This run uses the IHP SG13G2 PDK with a modified .lib file. The gates' delay, capacitance and power values were changed, so the results differ from those of the original IHP SG13G2. The other PDK files (.lef, .gds, wire RC) are unchanged.

`config.mk`:
```
export PLATFORM = ihp-sg13g2
export DESIGN_NAME = reg_file_arbiter
export DESIGN_NICKNAME = d
export VERILOG_FILES = /design/src/rtl/reg_file_arbiter.sv
export SDC_FILE = /design/constraint.sdc
export NUM_CORES = 1
export LEC_CHECK = 0
export BUFFER_PORTS_ARGS = -buffer_cell sg13g2_buf_2
export CAP_MARGIN = 20
export CORE_AREA = 20 20 101 104
export CTS_BUF_LIST = sg13g2_buf_4
export CTS_CLUSTER_DIAMETER = 40
export DETAILED_ROUTE_END_ITERATION = 8
export DIE_AREA = 0 0 121 124
export LIB_FILES = /design/modified/sg13g2_stdcell_typ_1p20V_25C.lib
export PLACE_DENSITY = 0.86
export SYNTH_ARGS = -nofsm -noshare
export SYNTH_HDL_FRONTEND = slang
export SYNTH_SLANG_ARGS = --single-unit
export TNS_END_PERCENT = 1
```
`constraint.sdc`:
```
create_clock -name clk -period 1.1 [get_ports clk]
set_input_delay 0.11 -clock clk [delete_from_list [all_inputs] [get_ports clk]]
set_output_delay 0.11 -clock clk [all_outputs]
set_load 0.02 [all_outputs]
```
`src/rtl/reg_file_arbiter.sv`:
```
// Two-requester arbiter in front of a single-port register file.
// Round-robin on contention, registered RF command bus, fixed two-edge read return.
module reg_file_arbiter #(
  parameter int unsigned WIDTH = 16,
  parameter int unsigned ADDR  = 3
) (
  input  logic             clk,
  input  logic             rst,
  input  logic             ReqA,
  input  logic             ReqB,
  input  logic             WrA,
  input  logic             WrB,
  input  logic [ADDR-1:0]  AddrA,
  input  logic [ADDR-1:0]  AddrB,
  input  logic [WIDTH-1:0] WrDataA,
  input  logic [WIDTH-1:0] WrDataB,
  output logic             GntA,
  output logic             GntB,
  output logic             RdValidA,
  output logic             RdValidB,
  output logic [WIDTH-1:0] RdData,
  output logic             RF_WrEn,
  output logic             RF_RdEn,
  output logic [ADDR-1:0]  RF_Address,
  output logic [WIDTH-1:0] RF_WrData,
  input  logic [WIDTH-1:0] RF_RdData
);

  typedef enum logic [1:0] {
    IDLE  = 2'd0,
    CMD_A = 2'd1,
    CMD_B = 2'd2
  } arbStateT;

  arbStateT state;
  arbStateT nextState;
  logic     ptrB;       // 1 when B holds priority on contention
  logic     rdReturnA;
  logic     rdReturnB;

  // State register
  always_ff @(posedge clk) begin
    if (!rst) begin
      state <= IDLE;
    end else begin
      state <= nextState;
    end
  end

  // Next state follows whoever is granted this cycle
  always_comb begin
    nextState = IDLE;
    if (GntA) begin
      nextState = CMD_A;
    end else if (GntB) begin
      nextState = CMD_B;
    end
  end

  // Grants plus read-return decode of the command currently on the RF bus
  always_comb begin
    GntA      = 1'b0;
    GntB      = 1'b0;
    rdReturnA = 1'b0;
    rdReturnB = 1'b0;
    if (rst) begin
      GntA = ReqA & (~ReqB | ~ptrB);
      GntB = ReqB & (~ReqA |  ptrB);
    end
    case (state)
      CMD_A:   rdReturnA = RF_RdEn;
      CMD_B:   rdReturnB = RF_RdEn;
      default: ;
    endcase
  end

  // Priority pointer and registered RF command / read-valid outputs
  always_ff @(posedge clk) begin
    if (!rst) begin
      ptrB       <= 1'b0;
      RF_WrEn    <= 1'b0;
      RF_RdEn    <= 1'b0;
      RF_Address <= '0;
      RF_WrData  <= '0;
      RdValidA   <= 1'b0;
      RdValidB   <= 1'b0;
    end else begin
      RdValidA <= rdReturnA;
      RdValidB <= rdReturnB;
      RF_WrEn  <= 1'b0;
      RF_RdEn  <= 1'b0;
      if (GntA) begin
        ptrB       <= 1'b1;
        RF_WrEn    <= WrA;
        RF_RdEn    <= ~WrA;
        RF_Address <= AddrA;
        RF_WrData  <= WrDataA;
      end else if (GntB) begin
        ptrB       <= 1'b0;
        RF_WrEn    <= WrB;
        RF_RdEn    <= ~WrB;
        RF_Address <= AddrB;
        RF_WrData  <= WrDataB;
      end
    end
  end

  assign RdData = RF_RdData;

endmodule

```
`ihp-sg13g2_excerpts/config.mk`:
```
# Some lines of ihp-sg13g2/config.mk
# A value set with ?= is a default, which the design's own settings replace.
export DONT_USE_CELLS += \
sg13g2_lgcp_1 \
sg13g2_sighold \
sg13g2_slgcp_1 \
sg13g2_dfrbp_2
export IO_PLACER_V ?= Metal2
export IO_PLACER_H ?= Metal3
export MIN_ROUTING_LAYER    ?= Metal2
export MAX_ROUTING_LAYER    ?= Metal5
```
`ihp-sg13g2_excerpts/tech.lef`:
```
# Some lines of ihp-sg13g2/lef/sg13g2_tech.lef
LAYER Metal1
  TYPE ROUTING ;
  DIRECTION HORIZONTAL ;
  PITCH 0.42 ;
  WIDTH 0.16 ;
END Metal1
LAYER Metal2
  TYPE ROUTING ;
  DIRECTION VERTICAL ;
  PITCH 0.48 ;
  WIDTH 0.20 ;
END Metal2
LAYER Metal3
  TYPE ROUTING ;
  DIRECTION HORIZONTAL ;
  PITCH 0.42 ;
  WIDTH 0.20 ;
END Metal3
LAYER Metal4
  TYPE ROUTING ;
  DIRECTION VERTICAL ;
  PITCH 0.48 ;
  WIDTH 0.20 ;
END Metal4
LAYER Metal5
  TYPE ROUTING ;
  DIRECTION HORIZONTAL ;
  PITCH 0.42 ;
  WIDTH 0.20 ;
END Metal5
# Some lines of ihp-sg13g2/lef/sg13g2_stdcell.lef
SITE CoreSite
  CLASS CORE ;
  SIZE 0.48 BY 3.78 ;
END CoreSite
```
`ihp-sg13g2_excerpts/setRC.tcl`:
```
# Some lines of ihp-sg13g2/setRC.tcl
# Resistance in kohm and capacitance in pF, per um of wire. Final timing uses extracted values instead.
set_layer_rc -layer Metal2 -resistance 2.53519E-03 -capacitance 1.69121E-04
set_layer_rc -layer Metal3 -resistance 1.54329E-03 -capacitance 1.82832E-04
set_layer_rc -layer Metal4 -resistance 6.31424E-04 -capacitance 1.66454E-04
set_layer_rc -layer Metal5 -resistance 6.84051E-04 -capacitance 8.57431E-05
set_wire_rc -signal -resistance 2.07259E-03 -capacitance 1.73072E-04
set_wire_rc -clock -resistance 2.48603E-03 -capacitance 1.44812E-04
```
`ihp-sg13g2_excerpts/modified/cells.lib`:
```
/* modified .lib: these are not the original PDK's values */
/* Excerpt of the modified library that the flow read. It holds, for a selection of cell families,
   the type with the most instances after synthesis of the first run. Some cells of the worst setup
   path after synthesis of the first run are included. Delay tables are given for some arcs of that
   path, cut to the rows and columns near its slews and loads. Further tables are examples, with
   their first few index points only. Everything else is left out. */
/* /design/modified/sg13g2_stdcell_typ_1p20V_25C.lib (modified) */
library (sg13g2_stdcell_typ_1p20V_25C) {
  delay_model : table_lookup;
  capacitive_load_unit (1,pf);
  leakage_power_unit : "1pW";
  time_unit : "1ns";
  voltage_unit : "1V";
  input_threshold_pct_fall : 50;
  input_threshold_pct_rise : 50;
  nom_voltage : 1.2;
  output_threshold_pct_fall : 50;
  output_threshold_pct_rise : 50;
  slew_lower_threshold_pct_fall : 20;
  slew_lower_threshold_pct_rise : 20;
  slew_upper_threshold_pct_fall : 80;
  slew_upper_threshold_pct_rise : 80;
  power_lut_template (POWER_7x7ds1) {
    variable_1 : input_transition_time;
    variable_2 : total_output_net_capacitance;
  }
  lu_table_template (TIMING_DELAY_7x7ds1) {
    variable_1 : input_net_transition;
    variable_2 : total_output_net_capacitance;
  }
  power_lut_template (passive_POWER_7x1ds1) {
    variable_1 : input_transition_time;
  }
  cell (sg13g2_a221oi_1) {
    area : 14.5152;
    cell_leakage_power : 328.34;
    pin (Y) {
      direction : "output";
      function : "!((A1*A2)+(B1*B2)+C1)";
      max_capacitance : 0.3;
      timing () {
        related_pin : "A1";
        timing_sense : negative_unate;
        timing_type : combinational;
        cell_rise (TIMING_DELAY_7x7ds1) {
          index_1 ("0.0186, 0.0966");
          index_2 ("0.001, 0.0234, 0.039");
          values ( \
            "0.139895, 0.402629, 0.582847", \
            "0.177029, 0.442518, 0.623184" \
          );
        }
      }
      internal_power () {
        related_pin : "C1";
        rise_power (POWER_7x7ds1) {
          index_1 ("0.0186, 0.0966, 0.174");
          index_2 ("0.001, 0.0234, 0.039");
          values ( \
            "0.00523582, 0.00567481, 0.00567627", \
            "0.00503452, 0.00533905, 0.00538764", \
            "0.00522362, 0.00534601, 0.00530404" \
          );
        }
      }
    }
    pin (A1) {
      direction : "input";
      capacitance : 0.00338187;
      rise_capacitance : 0.00335302;
      fall_capacitance : 0.00341071;
    }
    pin (A2) {
      direction : "input";
      capacitance : 0.00342282;
      rise_capacitance : 0.00347787;
      fall_capacitance : 0.00336778;
    }
    pin (B1) {
      direction : "input";
      capacitance : 0.00333396;
      rise_capacitance : 0.00332448;
      fall_capacitance : 0.00334345;
    }
    pin (B2) {
      direction : "input";
      capacitance : 0.00344347;
      rise_capacitance : 0.00351718;
      fall_capacitance : 0.00336977;
    }
    pin (C1) {
      direction : "input";
      capacitance : 0.00325573;
      rise_capacitance : 0.00334404;
      fall_capacitance : 0.00316741;
    }
  }
  cell (sg13g2_and2_1) {
    area : 9.072;
    pin (X) {
      direction : "output";
      function : "(A*B)";
      max_capacitance : 0.3;
      timing () {
        related_pin : "B";
        timing_sense : positive_unate;
        timing_type : combinational;
        cell_rise (TIMING_DELAY_7x7ds1) {
          index_1 ("0.0186, 0.0966, 0.174");
          index_2 ("0.001, 0.0234, 0.039");
          values ( \
            "0.0765336, 0.150884, 0.197961", \
            "0.109925, 0.185127, 0.232265", \
            "0.132689, 0.209185, 0.256384" \
          );
        }
      }
    }
    pin (A) {
      direction : "input";
      capacitance : 0.00277139;
      rise_capacitance : 0.00277336;
      fall_capacitance : 0.00276941;
    }
    pin (B) {
      direction : "input";
      capacitance : 0.00276437;
      rise_capacitance : 0.00282256;
      fall_capacitance : 0.00270619;
    }
  }
  cell (sg13g2_and3_1) {
    area : 12.7008;
    cell_leakage_power : 246.392;
    pin (X) {
      direction : "output";
      function : "(A*B*C)";
      max_capacitance : 0.3;
      internal_power () {
        related_pin : "C";
        rise_power (POWER_7x7ds1) {
          index_1 ("0.0186, 0.0966");
          index_2 ("0.001, 0.0234");
          values ( \
            "0.0124246, 0.012869", \
            "0.0121558, 0.0126026" \
          );
        }
      }
    }
    pin (A) {
      direction : "input";
      capacitance : 0.00276393;
      rise_capacitance : 0.00275617;
      fall_capacitance : 0.00277168;
    }
    pin (B) {
      direction : "input";
      capacitance : 0.00274071;
      rise_capacitance : 0.00278662;
      fall_capacitance : 0.0026948;
    }
    pin (C) {
      direction : "input";
      capacitance : 0.0027495;
      rise_capacitance : 0.0028085;
      fall_capacitance : 0.0026905;
    }
  }
  cell (sg13g2_buf_1) {
    area : 7.2576;
    cell_leakage_power : 198.571;
    pin (X) {
      direction : "output";
      function : "A";
      max_capacitance : 0.3;
    }
    pin (A) {
      direction : "input";
      capacitance : 0.00205968;
      rise_capacitance : 0.00208638;
      fall_capacitance : 0.00203299;
    }
  }
  cell (sg13g2_buf_16) {
    area : 45.36;
    pin (X) {
      direction : "output";
      function : "A";
      max_capacitance : 4.8;
      timing () {
        related_pin : "A";
        timing_sense : positive_unate;
        timing_type : combinational;
        cell_rise (TIMING_DELAY_7x7ds1) {
          index_1 ("0.0186, 0.0966");
          index_2 ("0.001, 0.3744, 0.624");
          values ( \
            "0.0649247, 0.150733, 0.201843", \
            "0.108588, 0.19578, 0.246783" \
          );
        }
      }
    }
    pin (A) {
      direction : "input";
      capacitance : 0.0155154;
      rise_capacitance : 0.0157756;
      fall_capacitance : 0.0152552;
    }
  }
  cell (sg13g2_buf_8) {
    area : 23.5872;
    pin (X) {
      direction : "output";
      function : "A";
      max_capacitance : 2.4;
      timing () {
        related_pin : "A";
        timing_sense : positive_unate;
        timing_type : combinational;
        cell_rise (TIMING_DELAY_7x7ds1) {
          index_1 ("0.0186, 0.0966");
          index_2 ("0.001, 0.1872");
          values ( \
            "0.0648097, 0.149305", \
            "0.108667, 0.194526" \
          );
        }
      }
    }
    pin (A) {
      direction : "input";
      capacitance : 0.00779486;
      rise_capacitance : 0.00792505;
      fall_capacitance : 0.00766468;
    }
  }
  cell (sg13g2_dfrbpq_1) {
    area : 48.9888;
    cell_leakage_power : 811.72;
    pin (Q) {
      direction : "output";
      function : "IQ";
      max_capacitance : 0.3;
      timing () {
        related_pin : "CLK";
        timing_sense : non_unate;
        timing_type : rising_edge;
        cell_rise (TIMING_DELAY_7x7ds1) {
          index_1 ("0.0186, 0.0966");
          index_2 ("0.001, 0.0234, 0.039");
          values ( \
            "0.162564, 0.230418, 0.275467", \
            "0.201638, 0.27009, 0.315259" \
          );
        }
      }
    }
    pin (CLK) {
      direction : "input";
      capacitance : 0.00315744;
      rise_capacitance : 0.00338506;
      fall_capacitance : 0.00289187;
      internal_power () {
        rise_power (passive_POWER_7x1ds1) {
          index_1 ("0.0186, 0.0966, 0.174");
          values ( \
            "0.0121515, 0.0117266, 0.0117556" \
          );
        }
      }
    }
    pin (D) {
      direction : "input";
      capacitance : 0.00161837;
      rise_capacitance : 0.00160686;
      fall_capacitance : 0.00162988;
    }
    pin (RESET_B) {
      direction : "input";
      capacitance : 0.00579879;
      rise_capacitance : 0.00581011;
      fall_capacitance : 0.00578935;
    }
    ff (IQ,IQN) {
      clear : "RESET_B'";
      clocked_on : "CLK";
      next_state : "D";
    }
  }
  cell (sg13g2_inv_1) {
    area : 5.4432;
    cell_leakage_power : 148.058;
    pin (Y) {
      direction : "output";
      function : "!(A)";
      max_capacitance : 0.3;
      timing () {
        related_pin : "A";
        timing_sense : negative_unate;
        timing_type : combinational;
        cell_rise (TIMING_DELAY_7x7ds1) {
          index_1 ("0.0966, 0.174");
          index_2 ("0.001, 0.0234, 0.039");
          values ( \
            "0.0713018, 0.228008, 0.308492", \
            "0.0885321, 0.288244, 0.378114" \
          );
        }
      }
    }
    pin (A) {
      direction : "input";
      capacitance : 0.00260938;
      rise_capacitance : 0.00265647;
      fall_capacitance : 0.0025623;
    }
  }
  cell (sg13g2_nand2_1) {
    area : 7.2576;
    cell_leakage_power : 180.365;
    pin (Y) {
      direction : "output";
      function : "!(A*B)";
      max_capacitance : 0.3;
    }
    pin (A) {
      direction : "input";
      capacitance : 0.00271277;
      rise_capacitance : 0.00275198;
      fall_capacitance : 0.00267357;
    }
    pin (B) {
      direction : "input";
      capacitance : 0.00279943;
      rise_capacitance : 0.00291027;
      fall_capacitance : 0.00268859;
    }
  }
  cell (sg13g2_nand2_2) {
    area : 10.8864;
    pin (Y) {
      direction : "output";
      function : "!(A*B)";
      max_capacitance : 0.6;
      timing () {
        related_pin : "A";
        timing_sense : negative_unate;
        timing_type : combinational;
        cell_fall (TIMING_DELAY_7x7ds1) {
          index_1 ("0.0186, 0.0966");
          index_2 ("0.001, 0.0468, 0.078");
          values ( \
            "0.0469127, 0.217143, 0.329525", \
            "0.0822425, 0.287106, 0.400853" \
          );
        }
      }
    }
    pin (A) {
      direction : "input";
      capacitance : 0.00525612;
      rise_capacitance : 0.00534317;
      fall_capacitance : 0.00516909;
    }
    pin (B) {
      direction : "input";
      capacitance : 0.00537034;
      rise_capacitance : 0.00559517;
      fall_capacitance : 0.00514551;
    }
  }
  cell (sg13g2_nor3_1) {
    area : 9.072;
    cell_leakage_power : 195.873;
    pin (Y) {
      direction : "output";
      function : "!(A+B+C)";
      max_capacitance : 0.3;
      timing () {
        related_pin : "A";
        timing_sense : negative_unate;
        timing_type : combinational;
        cell_rise (TIMING_DELAY_7x7ds1) {
          index_1 ("0.0186, 0.0966");
          index_2 ("0.001, 0.0234");
          values ( \
            "0.0959583, 0.344503", \
            "0.127925, 0.37873" \
          );
        }
      }
    }
    pin (A) {
      direction : "input";
      capacitance : 0.00237867;
      rise_capacitance : 0.0023464;
      fall_capacitance : 0.00241094;
    }
    pin (B) {
      direction : "input";
      capacitance : 0.00238759;
      rise_capacitance : 0.00237999;
      fall_capacitance : 0.00239519;
    }
    pin (C) {
      direction : "input";
      capacitance : 0.00229002;
      rise_capacitance : 0.00235118;
      fall_capacitance : 0.00222886;
    }
  }
  cell (sg13g2_o21ai_1) {
    area : 9.072;
    cell_leakage_power : 176.03;
    pin (Y) {
      direction : "output";
      function : "!((A1+A2)*B1)";
      max_capacitance : 0.3;
      timing () {
        related_pin : "A1";
        timing_sense : negative_unate;
        timing_type : combinational;
        cell_rise (TIMING_DELAY_7x7ds1) {
          index_1 ("0.0186, 0.0966");
          index_2 ("0.001, 0.0234");
          values ( \
            "0.0721888, 0.241517", \
            "0.102976, 0.276515" \
          );
        }
      }
    }
    pin (A1) {
      direction : "input";
      capacitance : 0.00300068;
      rise_capacitance : 0.00308312;
      fall_capacitance : 0.00291824;
    }
    pin (A2) {
      direction : "input";
      capacitance : 0.00297313;
      rise_capacitance : 0.00313951;
      fall_capacitance : 0.00280676;
    }
    pin (B1) {
      direction : "input";
      capacitance : 0.00285657;
      rise_capacitance : 0.00293666;
      fall_capacitance : 0.00277648;
    }
  }
  cell (sg13g2_or3_1) {
    area : 12.7008;
    cell_leakage_power : 273.108;
    pin (X) {
      direction : "output";
      function : "(A+B+C)";
      max_capacitance : 0.3;
      timing () {
        related_pin : "A";
        timing_sense : positive_unate;
        timing_type : combinational;
        cell_rise (TIMING_DELAY_7x7ds1) {
          index_1 ("0.0186, 0.0966");
          index_2 ("0.001, 0.0234, 0.039");
          values ( \
            "0.0813411, 0.166568, 0.221643", \
            "0.132857, 0.218581, 0.273605" \
          );
        }
      }
    }
    pin (A) {
      direction : "input";
      capacitance : 0.0020235;
      rise_capacitance : 0.00203175;
      fall_capacitance : 0.00201525;
    }
    pin (B) {
      direction : "input";
      capacitance : 0.00197155;
      rise_capacitance : 0.00200022;
      fall_capacitance : 0.00194289;
    }
    pin (C) {
      direction : "input";
      capacitance : 0.0018744;
      rise_capacitance : 0.00194952;
      fall_capacitance : 0.00179929;
    }
  }
  cell (sg13g2_tiehi) {
    area : 7.2576;
    cell_leakage_power : 131.81;
    pin (L_HI) {
      direction : "output";
      function : "1";
    }
  }
}
```
(results with the modified .lib)
; Word level (Yosys, flattened, before mapping)
; Cells that the tools add are included.
[word_totals]
input_bits = 60
out_inout_bits = 41
elab_cells = 39
ff_bits = 26
[op_classes]
eq_ne = 2
reduce_logical = 4
n_mux = 14
n_bitwise = 10
[op_table]
columns = cell, n
row1 = 16-bit 2-to-1 mux, 2
row2 = 1-bit 2-to-1 mux, 9
row3 = 3-bit 2-to-1 mux, 2
row4 = 1-bit NOT, 6
row5 = 2-bit AND reduction, 2
row6 = 1-bit bitwise AND, 2
row7 = 2-bit by 1-bit equality test with 1-bit output (second input constant), 1
row8 = 2-bit equality test (second input constant), 1
row9 = 2-bit 2-to-1 mux, 1
row10 = 1-bit bitwise OR, 2
row11 = 2-bit nonzero test, 1
row12 = 2-bit OR reduction, 1

; Logic depth before layout (Yosys ltp)
; Gate-level depths: netlist of the first run.
[depth]
depth_word = 6
ltp_mapped = 7
depth_no_buf = 3

; Least setup slack after synthesis of the first run
; OpenSTA, ideal clock, no wires.
[synth_path]
path_kind = input-to-output
startpoint = input rst
endpoint = output GntA
slack_ps = 165
arrival_ps = 825
cell_stages = 7
path_buffers = 4
t_required_ps = 990
cell_sequence = buf_8 > and2_1 > buf_8 > buf_16 > buf_16 > nand2_2 > inv_1
[synth_via]
elab_chain_cells = 1
[synth_lines]
columns = item, line
row1 = "start, declared", 8  ; input logic rst,
row2 = 1-bit 2-to-1 mux, 66  ; if (rst) begin
row3 = "end, declared", 17  ; output logic GntA,
; No other way between the ends.

; Worst setup path after layout of the first run
[layout_path]
startpoint = register ptrB
endpoint = output GntB
[layout_via]
elab_chain_cells = 3
[layout_lines]
columns = item, line
row1 = "start, declared", 37  ; logic ptrB;
row2 = "start signal, assigned", 80  ; ptrB <= 1'b0;
row3 = "start signal, assigned", 93  ; ptrB <= 1'b1;
row4 = "start signal, assigned", 99  ; ptrB <= 1'b0;
row5 = 1-bit bitwise OR, 68  ; GntB = ReqB & (~ReqA | ptrB);
row6 = 1-bit bitwise AND, 68
row7 = 1-bit 2-to-1 mux, 66
row8 = "end, declared", 18  ; output logic GntB,
; No other way between the ends.

; The excerpt's cells in the synthesized netlist of the first run
[synth_cells_by_type]
columns = cell, n, area_um2
row1 = and3_1, 40, 508.0
row2 = dfrbpq_1, 26, 1273.7
row3 = buf_1, 23, 166.9
row4 = nand2_1, 21, 152.4
row5 = a221oi_1, 19, 275.8
row6 = or3_1, 19, 241.3
row7 = inv_1, 8, 43.5
row8 = buf_8, 3, 70.8
row9 = buf_16, 2, 90.7
row10 = nand2_2, 2, 21.8
row11 = nor3_1, 2, 18.1
row12 = o21ai_1, 2, 18.1
row13 = and2_1, 1, 9.1
row14 = tiehi, 1, 7.3
row15 = types not in the excerpt (7), 13, 127.0
row16 = total, 182, 3024.6

; Cell delays on the worst setup path before layout of the first run
; OpenSTA, ideal clock, no wires.
[synth_path_start]
path_kind = input-to-output
port_arrival_ns = 0.1100
[synth_path_arcs]
columns = cell, arc, edge_in_out, in_slew_ns, fanout, load_cap_pF, cell_delay_ns
row1 = buf_8, A -> X, rise -> rise, 0.0000, 9, 0.0232, 0.0644
row2 = and2_1, B -> X, rise -> rise, 0.0281, 1, 0.0079, 0.1036
row3 = buf_8, A -> X, rise -> rise, 0.0493, 3, 0.0261, 0.0935
row4 = buf_16, A -> X, rise -> rise, 0.0323, 10, 0.0457, 0.0829
row5 = buf_16, A -> X, rise -> rise, 0.0300, 10, 0.0304, 0.0781
row6 = nand2_2, A -> Y, rise -> fall, 0.0256, 4, 0.0107, 0.0870
row7 = inv_1, A -> Y, fall -> rise, 0.0991, 1, 0.0200, 0.2059
[synth_capture]
arrival_ns = 0.8254
t_required_ns = 0.9900
slack_ns = 0.1646

(results with the modified .lib)
==> flow_metrics.py, run 1 <==
metrics = {
    "run_status": {
        "status": "complete, no violations",
    },
    "cells_and_area": {
        "layout-drive-gt1-share_pct": 33.7,
        "fillers": 372,
        "area_growth_syn_to_layout_pct": 28.0,
        "antennaDiodeCount": 0,
        "multiInputGateArea_um2": 1300,
        "fin_area_um2": 3870,
        "ff_latch_area_um2": 1270,
        "finalNonFillerCells": 282,
        "nets": 342,
    },
    "cts": {
        "numClockSinks": 26,
        "cts_tree": "built",
        "clockBufferDepth": 2,
        "cts_made_buffers": 5,
        "ctsHoldBuffers": 0,
        "clk_pin_slew_ps": 60,
        "clk_latency_ps": 240,
        "htreeDepth": 2,
        "cts_root_buf": "buf_4",
    },
    "sta": {
        "tns_ps": 0,
        "slew_viol_final": 0,
        "skew_ps": 6.35,
        "slew_headroom_pct": 92.9,
        "drv_fanout": 0,
        "hold_viol": 0,
        "finalSetupViolCount": 0,
        "worst_pin_slew_ps": 177,
        "clock.fmax_mhz": 961,
        "rsz0062_at_grt": "yes",
        "setup_slack_ps": 58.9,
        "period_needed_ps": 1040,
        "period_share_pct": 94.6,
    },
    "pwr": {
        "power.leakage_nw": 376,
        "power-per-cell-area_nw_per_um2": 580,
        "power.total_mw": 2.24,
        "ir_drop_uv": 4290,
    },
    "yosys": {
        "yosysTopAreaCell": "dfrbpq_1",
        "netlist_area_um2": 3020,
        "ys_warn_count": 1,
        "ys_ff_latch": 26,
        "syn_area_per_cell_um2": 16.6,
        "synth_top_area_share_pct": 42.1,
        "synthCells": 182,
        "synth.distinct_cells": 21,
        "yosysSeqAreaShare_pct": 42.1,
        "synth.area.top_cells": "dfrbpq_1 42%, and3_1 17%, a221oi_1 9.1%",
    },
    "worst_setup_path": {
        "r2r_cells": 5,
        "path_buf_inv": 1,
        "max_stage_delay_ps": 240,
        "cp_top_family": "simple AND/OR/NAND/NOR gates",
        "worstPathArrival_ps": 930,
        "critPathLaunchType": "flop",
        "path_cells": "nand2b_2 -> and3_1 -> buf_2",
        "cp_max_fo": 5,
        "end_kind": "output port",
        "cp_data_required_time_ps": 990,
        "worst-setup-path-type": "reg -> out",
        "reg2reg_to": "RF_WrData[13]",
        "cp_slowest_cell": "nand2b_2",
        "rrSetupSlack_ps": 60,
        "r2r_start": "ptrB",
    },
    "worst_hold_path": {
        "min_from": "WrA",
        "hold_end": "RF_RdEn",
        "hp-class": "in -> reg",
        "hold_depth": 2,
    },
    "global_route": {
        "overflow": 0,
        "grt_usage_pct": 6.31,
        "antenna_found_initial": 0,
        "grt_first_pass_wirelength_mm": 10.3,
        "first_global_vias": 1634,
        "grt_max_degree": 9,
    },
    "placement": {
        "dpl-instance-area_um2": 3750,
        "hpwl_mm": 5.58,
        "io_buffers": 68,
        "place.gp.congestion": 0.547,
        "place_inst": 274,
        "place_ws_ps": 14.6,
    },
    "route": {
        "wl_mm": 6.71,
        "drtIter0Drc": 75,
        "antenna_left": 0,
        "vias": 1497,
        "avgViaCountPerCell": 5.31,
        "avgRoutedWirePerCell_um": 23.8,
        "dr.pass1.iters": 4,
        "drc": 0,
    },
    "die": {
        "start_util_pct": 47.3,
        "tap_cells": 0,
        "fp.dieH_um": 124,
        "io_pins": 101,
        "dieArea_um2": 15000,
        "die_w_um": 121,
        "std_cell_rows": 21,
        "core-area_um2": 6400,
    },
    "job": {
        "maxCapViolCount": 0,
    },
}
Yosys cell counts:
cell,number
nand2_2,2
inv_4,1
buf_1,23
o21ai_1,2
nor2_1,1
tiehi,1
nand4_1,2
inv_1,8
buf_4,1
nor3_1,2
nand2b_1,1
dfrbpq_1,26
and2_1,1
or3_1,19
buf_2,6
a21oi_1,1
nand2_1,21
buf_16,2
a221oi_1,19
buf_8,3
and3_1,40
cells in the final DEF (no fill, tap or decap):
cell      netlist  routed
and2_1          1       1
dfrbpq_1       26      26
nand2_1        21      21
nand2_2         2       2
a21oi_1         1       1
inv_4           1       1
tiehi           1      26
inv_1           8       8
a221oi_1       19      19
buf_4           1       9
buf_2           6      79
and3_1         40      40
buf_1          23      19
nor3_1          2       2
nand2b_2        0       1
o21ai_1         2       2
buf_8           3       3
nor2_1          1       1
nand4_1         2       2
or3_1          19      19
worst max-delay path by stage:
stage	from	endpoint	slack [ps]	depth (start not counted)
6_report	ptrB	GntB	60	3
4_1_cts	ptrB	GntB	7	3
2_1_floorplan	rst	GntA	160	7
5_1_grt	ptrB	RF_WrData[6]	-20	5
3_3_place_gp	ReqB	RF_Address[0]	30	6
3_5_place_dp	ReqB	RF_Address[0]	10	6
stage by stage:
stage	hold slack [ps]	utilization (%)
floorplan	199	-
global placement	220	58.6
detailed placement	220	58.6
CTS	52.5	60.3
global route	48.9	60.5
finish	57.2	60.5
where the power goes:
part / total (mW) / internal, mW / switching (mW)
Sequential: 1.52 / 1.49 / 0.0238
Clock: 0.407 / 0.189 / 0.218
Combinational: 0.323 / 0.146 / 0.177
logic make-up (layout without fill, tap and decap cells):
kind of cell	Yosys count	after routing	share of synthesized area [%]
flip-flops	26	26	42.1
other	1	26	0.240
AO/OA/AOI/OAI	22	22	10.0
AND/OR/NAND/NOR	89	89	32.7
buffers and inverters	44	119	14.9
sequential cells by signal, indices dropped and copies added (netlist names):
signal      count
RF_WrEn         1
state           2
RF_WrData      16
RdValidA        1
RF_Address      3
RF_RdEn         1
RdValidB        1
ptrB            1
final cells by class:
type,count,area share (%)
clock buffer,7,2.63
sequential,26,32.9
inverter,9,1.41
timing repair buffer,103,24.7
multi-input combinational,111,33.5
tie,26,4.88
metal layers:
layer   global-route usage [%]  up-vias  routed length [um]
Metal5                       0        -                   0
Metal4                   0.247        0                 127
Metal2                    16.0      645                3620
Metal3                    9.63       22                2960
Metal1                       -      830                   -
what timing repair did:
| action | 4_1_cts | 5_1_grt |
|---|---|---|
| setup endpoints to repair | 1 | 13 |
| setup buffers | 1 | 0 |
| resized for setup | 0 | 2 |
| pin swaps | 1 | 3 |
(Power assumes the default switching activity.)
==> run 2, diff against run 1 <==
--- a/config.mk
+++ b/config.mk
@@ -14,6 +14,8 @@
 export DIE_AREA = 0 0 121 124
 export LIB_FILES = /design/modified/sg13g2_stdcell_typ_1p20V_25C.lib
 export PLACE_DENSITY = 0.86
+export SETUP_SLACK_MARGIN = 0.1
+export SLEW_MARGIN = 20
 export SYNTH_ARGS = -nofsm -noshare
 export SYNTH_HDL_FRONTEND = slang
 export SYNTH_SLANG_ARGS = --single-unit
(results with the modified .lib)
==> flow_metrics.py, run 2 (same netlist as run 1, synthesis figures left out) <==
metrics = {
    "placement": {
        "place_ws_ps": 14.6,
        "hpwl_mm": 5.58,
        "place.gp.congestion": 0.547,
        "dpl-instance-area_um2": 3750,
        "place_inst": 274,
        "io_buffers": 68,
    },
    "route": {
        "drtIter0Drc": 77,
        "drc": 0,
        "vias": 1505,
        "wl_mm": 6.80,
        "dr.pass1.iters": 4,
        "avgRoutedWirePerCell_um": 24.0,
        "antenna_left": 0,
        "avgViaCountPerCell": 5.30,
    },
    "cts": {
        "ctsHoldBuffers": 0,
        "cts_made_buffers": 5,
        "clk_latency_ps": 230,
        "htreeDepth": 2,
        "cts_tree": "built",
        "clockBufferDepth": 2,
        "clk_pin_slew_ps": 60,
        "numClockSinks": 26,
        "cts_root_buf": "buf_4",
    },
    "cells_and_area": {
        "finalNonFillerCells": 284,
        "fin_area_um2": 3920,
        "area_growth_syn_to_layout_pct": 29.5,
        "largest_register_ff_count": 16,
        "top_regs": "RF_WrData x16, RF_Address x3, state x2",
        "final_core_util_pct": 61.2,
        "nets": 344,
        "antennaDiodeCount": 0,
        "layout-drive-gt1-share_pct": 34.5,
        "fillers": 371,
        "final_cell_mix": "77 x buf_2, 40 x and3_1, 26 x tiehi",
        "top_register": "RF_WrData",
        "final_common_cell": "buf_2",
    },
    "die": {
        "tap_cells": 0,
        "start_util_pct": 47.3,
        "io_pins": 101,
        "fp.dieH_um": 124,
        "core-area_um2": 6400,
        "dieArea_um2": 15000,
        "die_w_um": 121,
        "std_cell_rows": 21,
    },
    "worst_setup_path": {
        "worstPathArrival_ps": 1170,
        "rrSetupSlack_ps": 50,
        "path_cells": "nand2_2 -> buf_2 -> buf_2 -> a221oi_1 -> or3_1",
        "r2r_start": "ptrB",
        "end_kind": "flop",
        "max_stage_delay_ps": 220,
        "path_buf_inv": 2,
        "critPathLaunchType": "flop",
        "cp_max_fo": 5,
        "cp_slowest_cell": "dfrbpq_2",
        "cp_data_required_time_ps": 1220,
        "reg2reg_to": "RF_WrData[0]",
        "r2r_cells": 5,
        "crit_top_cell": "buf_2",
        "cp_top_family": "simple AND/OR/NAND/NOR gates",
        "worst-setup-path-type": "reg -> reg",
    },
    "pwr": {
        "power.leakage_nw": 369,
        "power.total_mw": 2.25,
        "pwr-share-comb_pct": 14.6,
        "switching_power_mw": 0.421,
        "pwr-share-seq_pct": 67.3,
        "switching_share_pct": 18.7,
        "power-per-cell-area_nw_per_um2": 575,
        "power_frac_clock_pct": 18.1,
        "p_int_mw": 1.83,
        "ir_drop_uv": 3330,
    },
    "global_route": {
        "grt_max_degree": 9,
        "overflow": 0,
        "first_global_vias": 1638,
        "grt_usage_pct": 6.32,
        "grt_first_pass_wirelength_mm": 10.4,
        "antenna_found_initial": 0,
    },
    "sta": {
        "drv_fanout": 0,
        "clock.fmax_mhz": 953,
        "slew_viol_final": 0,
        "slew_headroom_pct": 92.5,
        "rsz0062_at_grt": "yes",
        "tns_ps": 0,
        "finalSetupViolCount": 0,
        "skew_ps": 6.78,
        "period_needed_ps": 1050,
        "period_share_pct": 95.3,
        "timing.hold.ws_ps": 60.6,
        "hold_viol": 0,
        "setup_slack_ps": 51.2,
        "worst_pin_slew_ps": 188,
    },
    "worst_hold_path": {
        "hp-class": "in -> reg",
        "hold_depth": 2,
        "min_from": "WrA",
        "hold_end": "RF_RdEn",
    },
    "run_status": {
        "status": "complete, no violations",
    },
    "job": {
        "maxCapViolCount": 0,
    },
}
[run 2: cell count changes in the layout (fill, tap and decap cells not counted), sizes merged]
cell,change
buf,+2
[run 2: layout make-up]
| type | instances | area [um2] | area share [%] |
|---|---|---|---|
| clock buffer | 7 | 102 | 2.59 |
| inverter | 9 | 56.2 | 1.44 |
| multi-input combinational | 111 | 1290 | 33.0 |
| sequential | 26 | 1280 | 32.6 |
| tie | 26 | 189 | 4.82 |
| timing repair buffer | 105 | 1000 | 25.6 |
[run 2: how the worst max path moves through the flow]
| stage | slack [ps] | cells after the start | from | endpoint |
|---|---|---|---|---|
| 6_report | 50 | 5 | ptrB | RF_WrData[0] |
| 5_1_grt | 0.8 | 5 | ptrB | RF_WrData[0] |
| 4_1_cts | 30 | 5 | ptrB | RF_Address[0] |
| 3_5_place_dp | 10 | 6 | ReqB | RF_Address[0] |
| 3_3_place_gp | 30 | 6 | ReqB | RF_Address[0] |
| 2_1_floorplan | 160 | 7 | rst | GntA |
[run 2: metal layers]
metal / track usage (%) / routed length (um) / part of all wire [%]
Metal2: 16.1 / 3680 / 54
Metal3: 9.63 / 2970 / 44
Metal4: 0.247 / 154 / 2.3
Metal5: 0 / 0 / 0
[run 2: power groups by stage]
stage | Clock, mW | Sequential [mW] | Combinational (mW)
2_1_floorplan | 0 | 1.57 | 0.186
3_3_place_gp | 0 | 1.54 | 0.317
3_5_place_dp | 0 | 1.54 | 0.322
4_1_cts | 0.420 | 1.52 | 0.325
5_1_grt | 0.459 | 1.52 | 0.363
6_report | 0.407 | 1.52 | 0.329
[run 2: timing repair]
item,4_1_cts,5_1_grt
setup buffers,2,1
pin swaps,1,11
endpoints found under the setup margin,19,21
gates resized for setup,0,10
==> run 3, diff against run 2 <==
--- a/config.mk
+++ b/config.mk
@@ -6,14 +6,14 @@
 export NUM_CORES = 1
 export LEC_CHECK = 0
 export BUFFER_PORTS_ARGS = -buffer_cell sg13g2_buf_2
-export CAP_MARGIN = 20
-export CORE_AREA = 20 20 101 104
-export CTS_BUF_LIST = sg13g2_buf_4
+export CAP_MARGIN = 10
+export CORE_AREA = 20 20 106 109
+export CTS_BUF_LIST = sg13g2_buf_16
 export CTS_CLUSTER_DIAMETER = 40
 export DETAILED_ROUTE_END_ITERATION = 8
-export DIE_AREA = 0 0 121 124
+export DIE_AREA = 0 0 126 129
 export LIB_FILES = /design/modified/sg13g2_stdcell_typ_1p20V_25C.lib
-export PLACE_DENSITY = 0.86
+export PLACE_DENSITY = 0.81
 export SETUP_SLACK_MARGIN = 0.1
 export SLEW_MARGIN = 20
 export SYNTH_ARGS = -nofsm -noshare
==> constraint.sdc (replaced) <==
create_clock -name clk -period 0.95 [get_ports clk]
set_input_delay 0.095 -clock clk [delete_from_list [all_inputs] [get_ports clk]]
set_output_delay 0.095 -clock clk [all_outputs]
set_load 0.02 [all_outputs]
(results with the modified .lib)
==> flow_metrics.py, run 3 (same netlist as run 1, synthesis figures left out) <==
metrics = {
    "run_status": {
        "status": "finished, violations left",
        "violations": "setup timing",
    },
    "global_route": {
        "antenna_found_initial": 0,
        "grt_first_pass_wirelength_mm": 10.1,
        "overflow": 0,
        "first_global_vias": 1635,
        "grt_max_degree": 9,
        "grt_usage_pct": 5.77,
    },
    "cells_and_area": {
        "final_cell_mix": "74 x buf_2, 40 x and3_1, 26 x tiehi",
        "antennaDiodeCount": 0,
        "final_common_cell": "buf_2",
        "top_register": "RF_WrData",
        "fillers": 392,
        "area_growth_syn_to_layout_pct": 43.4,
        "final_core_util_pct": 61.1,
        "layout-drive-gt1-share_pct": 35.5,
        "finalNonFillerCells": 293,
        "nets": 353,
        "largest_register_ff_count": 16,
        "top_regs": "RF_WrData x16, RF_Address x3, state x2",
        "fin_area_um2": 4340,
    },
    "placement": {
        "place.gp.congestion": 0.556,
        "io_buffers": 68,
        "place_ws_ps": -70.6,
        "place_inst": 281,
        "dpl-instance-area_um2": 3970,
        "hpwl_mm": 5.45,
    },
    "sta": {
        "finalSetupViolCount": 19,
        "tns_ps": -762,
        "worst_pin_slew_ps": 210,
        "clock.fmax_mhz": 978,
        "timing.hold.ws_ps": 108,
        "slew_viol_final": 0,
        "skew_ps": 1.35,
        "slew_headroom_pct": 91.6,
        "drv_fanout": 0,
        "rsz0062_at_grt": "yes",
        "period_needed_ps": 1020,
        "period_share_pct": 108,
        "setup_slack_ps": -72.2,
        "hold_viol": 0,
    },
    "pwr": {
        "power-per-cell-area_nw_per_um2": 726,
        "power.total_mw": 3.15,
        "power.leakage_nw": 432,
        "p_int_mw": 2.58,
        "power_frac_clock_pct": 30.4,
        "switching_power_mw": 0.569,
        "switching_share_pct": 18.1,
        "ir_drop_uv": 3630,
        "pwr-share-comb_pct": 13.6,
        "pwr-share-seq_pct": 56.1,
    },
    "route": {
        "avgRoutedWirePerCell_um": 23.0,
        "avgViaCountPerCell": 5.25,
        "wl_metal3_mm": 3.16,
        "vias": 1538,
        "wl_mm": 6.73,
        "dr.pass1.iters": 4,
        "wl_metal2_mm": 3.48,
        "drc": 0,
        "antenna_left": 0,
        "drtIter0Drc": 54,
        "highest_layer": "Metal4",
        "wl_metal4_um": 97,
    },
    "worst_setup_path": {
        "worstPathArrival_ps": 1060,
        "cp_max_fo": 6,
        "end_kind": "flop",
        "worst-setup-path-type": "reg -> reg",
        "critPathLaunchType": "flop",
        "cp_data_required_time_ps": 990,
    },
    "die": {
        "tap_cells": 0,
        "start_util_pct": 42.6,
        "dieArea_um2": 16300,
        "die_w_um": 126,
        "fp.dieH_um": 129,
        "std_cell_rows": 22,
        "core-area_um2": 7110,
        "io_pins": 101,
    },
    "cts": {
        "clk_latency_ps": 160,
        "cts_root_buf": "buf_16",
        "ctsHoldBuffers": 0,
        "clockBufferDepth": 2,
        "htreeDepth": 2,
        "cts_made_buffers": 5,
        "numClockSinks": 26,
        "clk_pin_slew_ps": 30,
        "cts_tree": "built",
    },
    "worst_hold_path": {
        "hp-class": "in -> reg",
    },
    "job": {
        "maxCapViolCount": 0,
    },
}
run 3: cell types whose count changed in the layout (fill, tap and decap cells not counted), sizes merged:
cell | before | now
buf | 112 | 119
inv | 9 | 11
run 3: worst paths after layout:
kind,from,endpoint,slack [ps],cells after the start
setup reg to reg,ptrB,RF_WrData[11],-70,5
hold / removal,WrA,RF_RdEn,110,2
setup / recovery,ptrB,RF_WrData[11],-70,5
hold reg to reg,state[1],RdValidA,260,1
run 3: power groups by stage:
| stage | registers [mW] | logic [mW] | clock network (mW) |
|---|---|---|---|
| 2_1_floorplan | 1.82 | 0.217 | 0 |
| 3_3_place_gp | 1.78 | 0.402 | 0 |
| 3_5_place_dp | 1.78 | 0.408 | 0 |
| 4_1_cts | 1.76 | 0.417 | 0.970 |
| 5_1_grt | 1.77 | 0.468 | 1.01 |
| 6_report | 1.77 | 0.428 | 0.956 |
run 3: repair_timing:
item | 4_1_cts | 5_1_grt
resized for setup | 4 | 6
setup buffers | 2 | 3
pin swaps | 6 | 6
endpoints found under the setup margin | 25 | 26
run 3: layer usage:
layer / up-vias / global-route usage [%]
Metal1: 852 / -
Metal2: 667 / 14.4
Metal3: 19 / 9.34
Metal4: 0 / 0
Metal5: - / 0
run 3: worst max-delay path: stages, from the launching register on:
cell and delay [ps]:
dfrbpq_2 190, nand2_2 140, buf_8 140, buf_1 90
a221oi_1 190, or3_1 150
run 3: final cells by class:
| type | count | area (um2) | area share (%) |
|---|---|---|---|
| multi-input cells | 111 | 1300 | 29.9 |
| repair buffers | 114 | 1280 | 29.6 |
| flip-flops and latches | 26 | 1280 | 29.4 |
| clock buffers | 5 | 227 | 5.23 |
| tie cells | 26 | 189 | 4.35 |
| inverters | 9 | 56.2 | 1.30 |
| clock inverters | 2 | 10.9 | 0.251 |
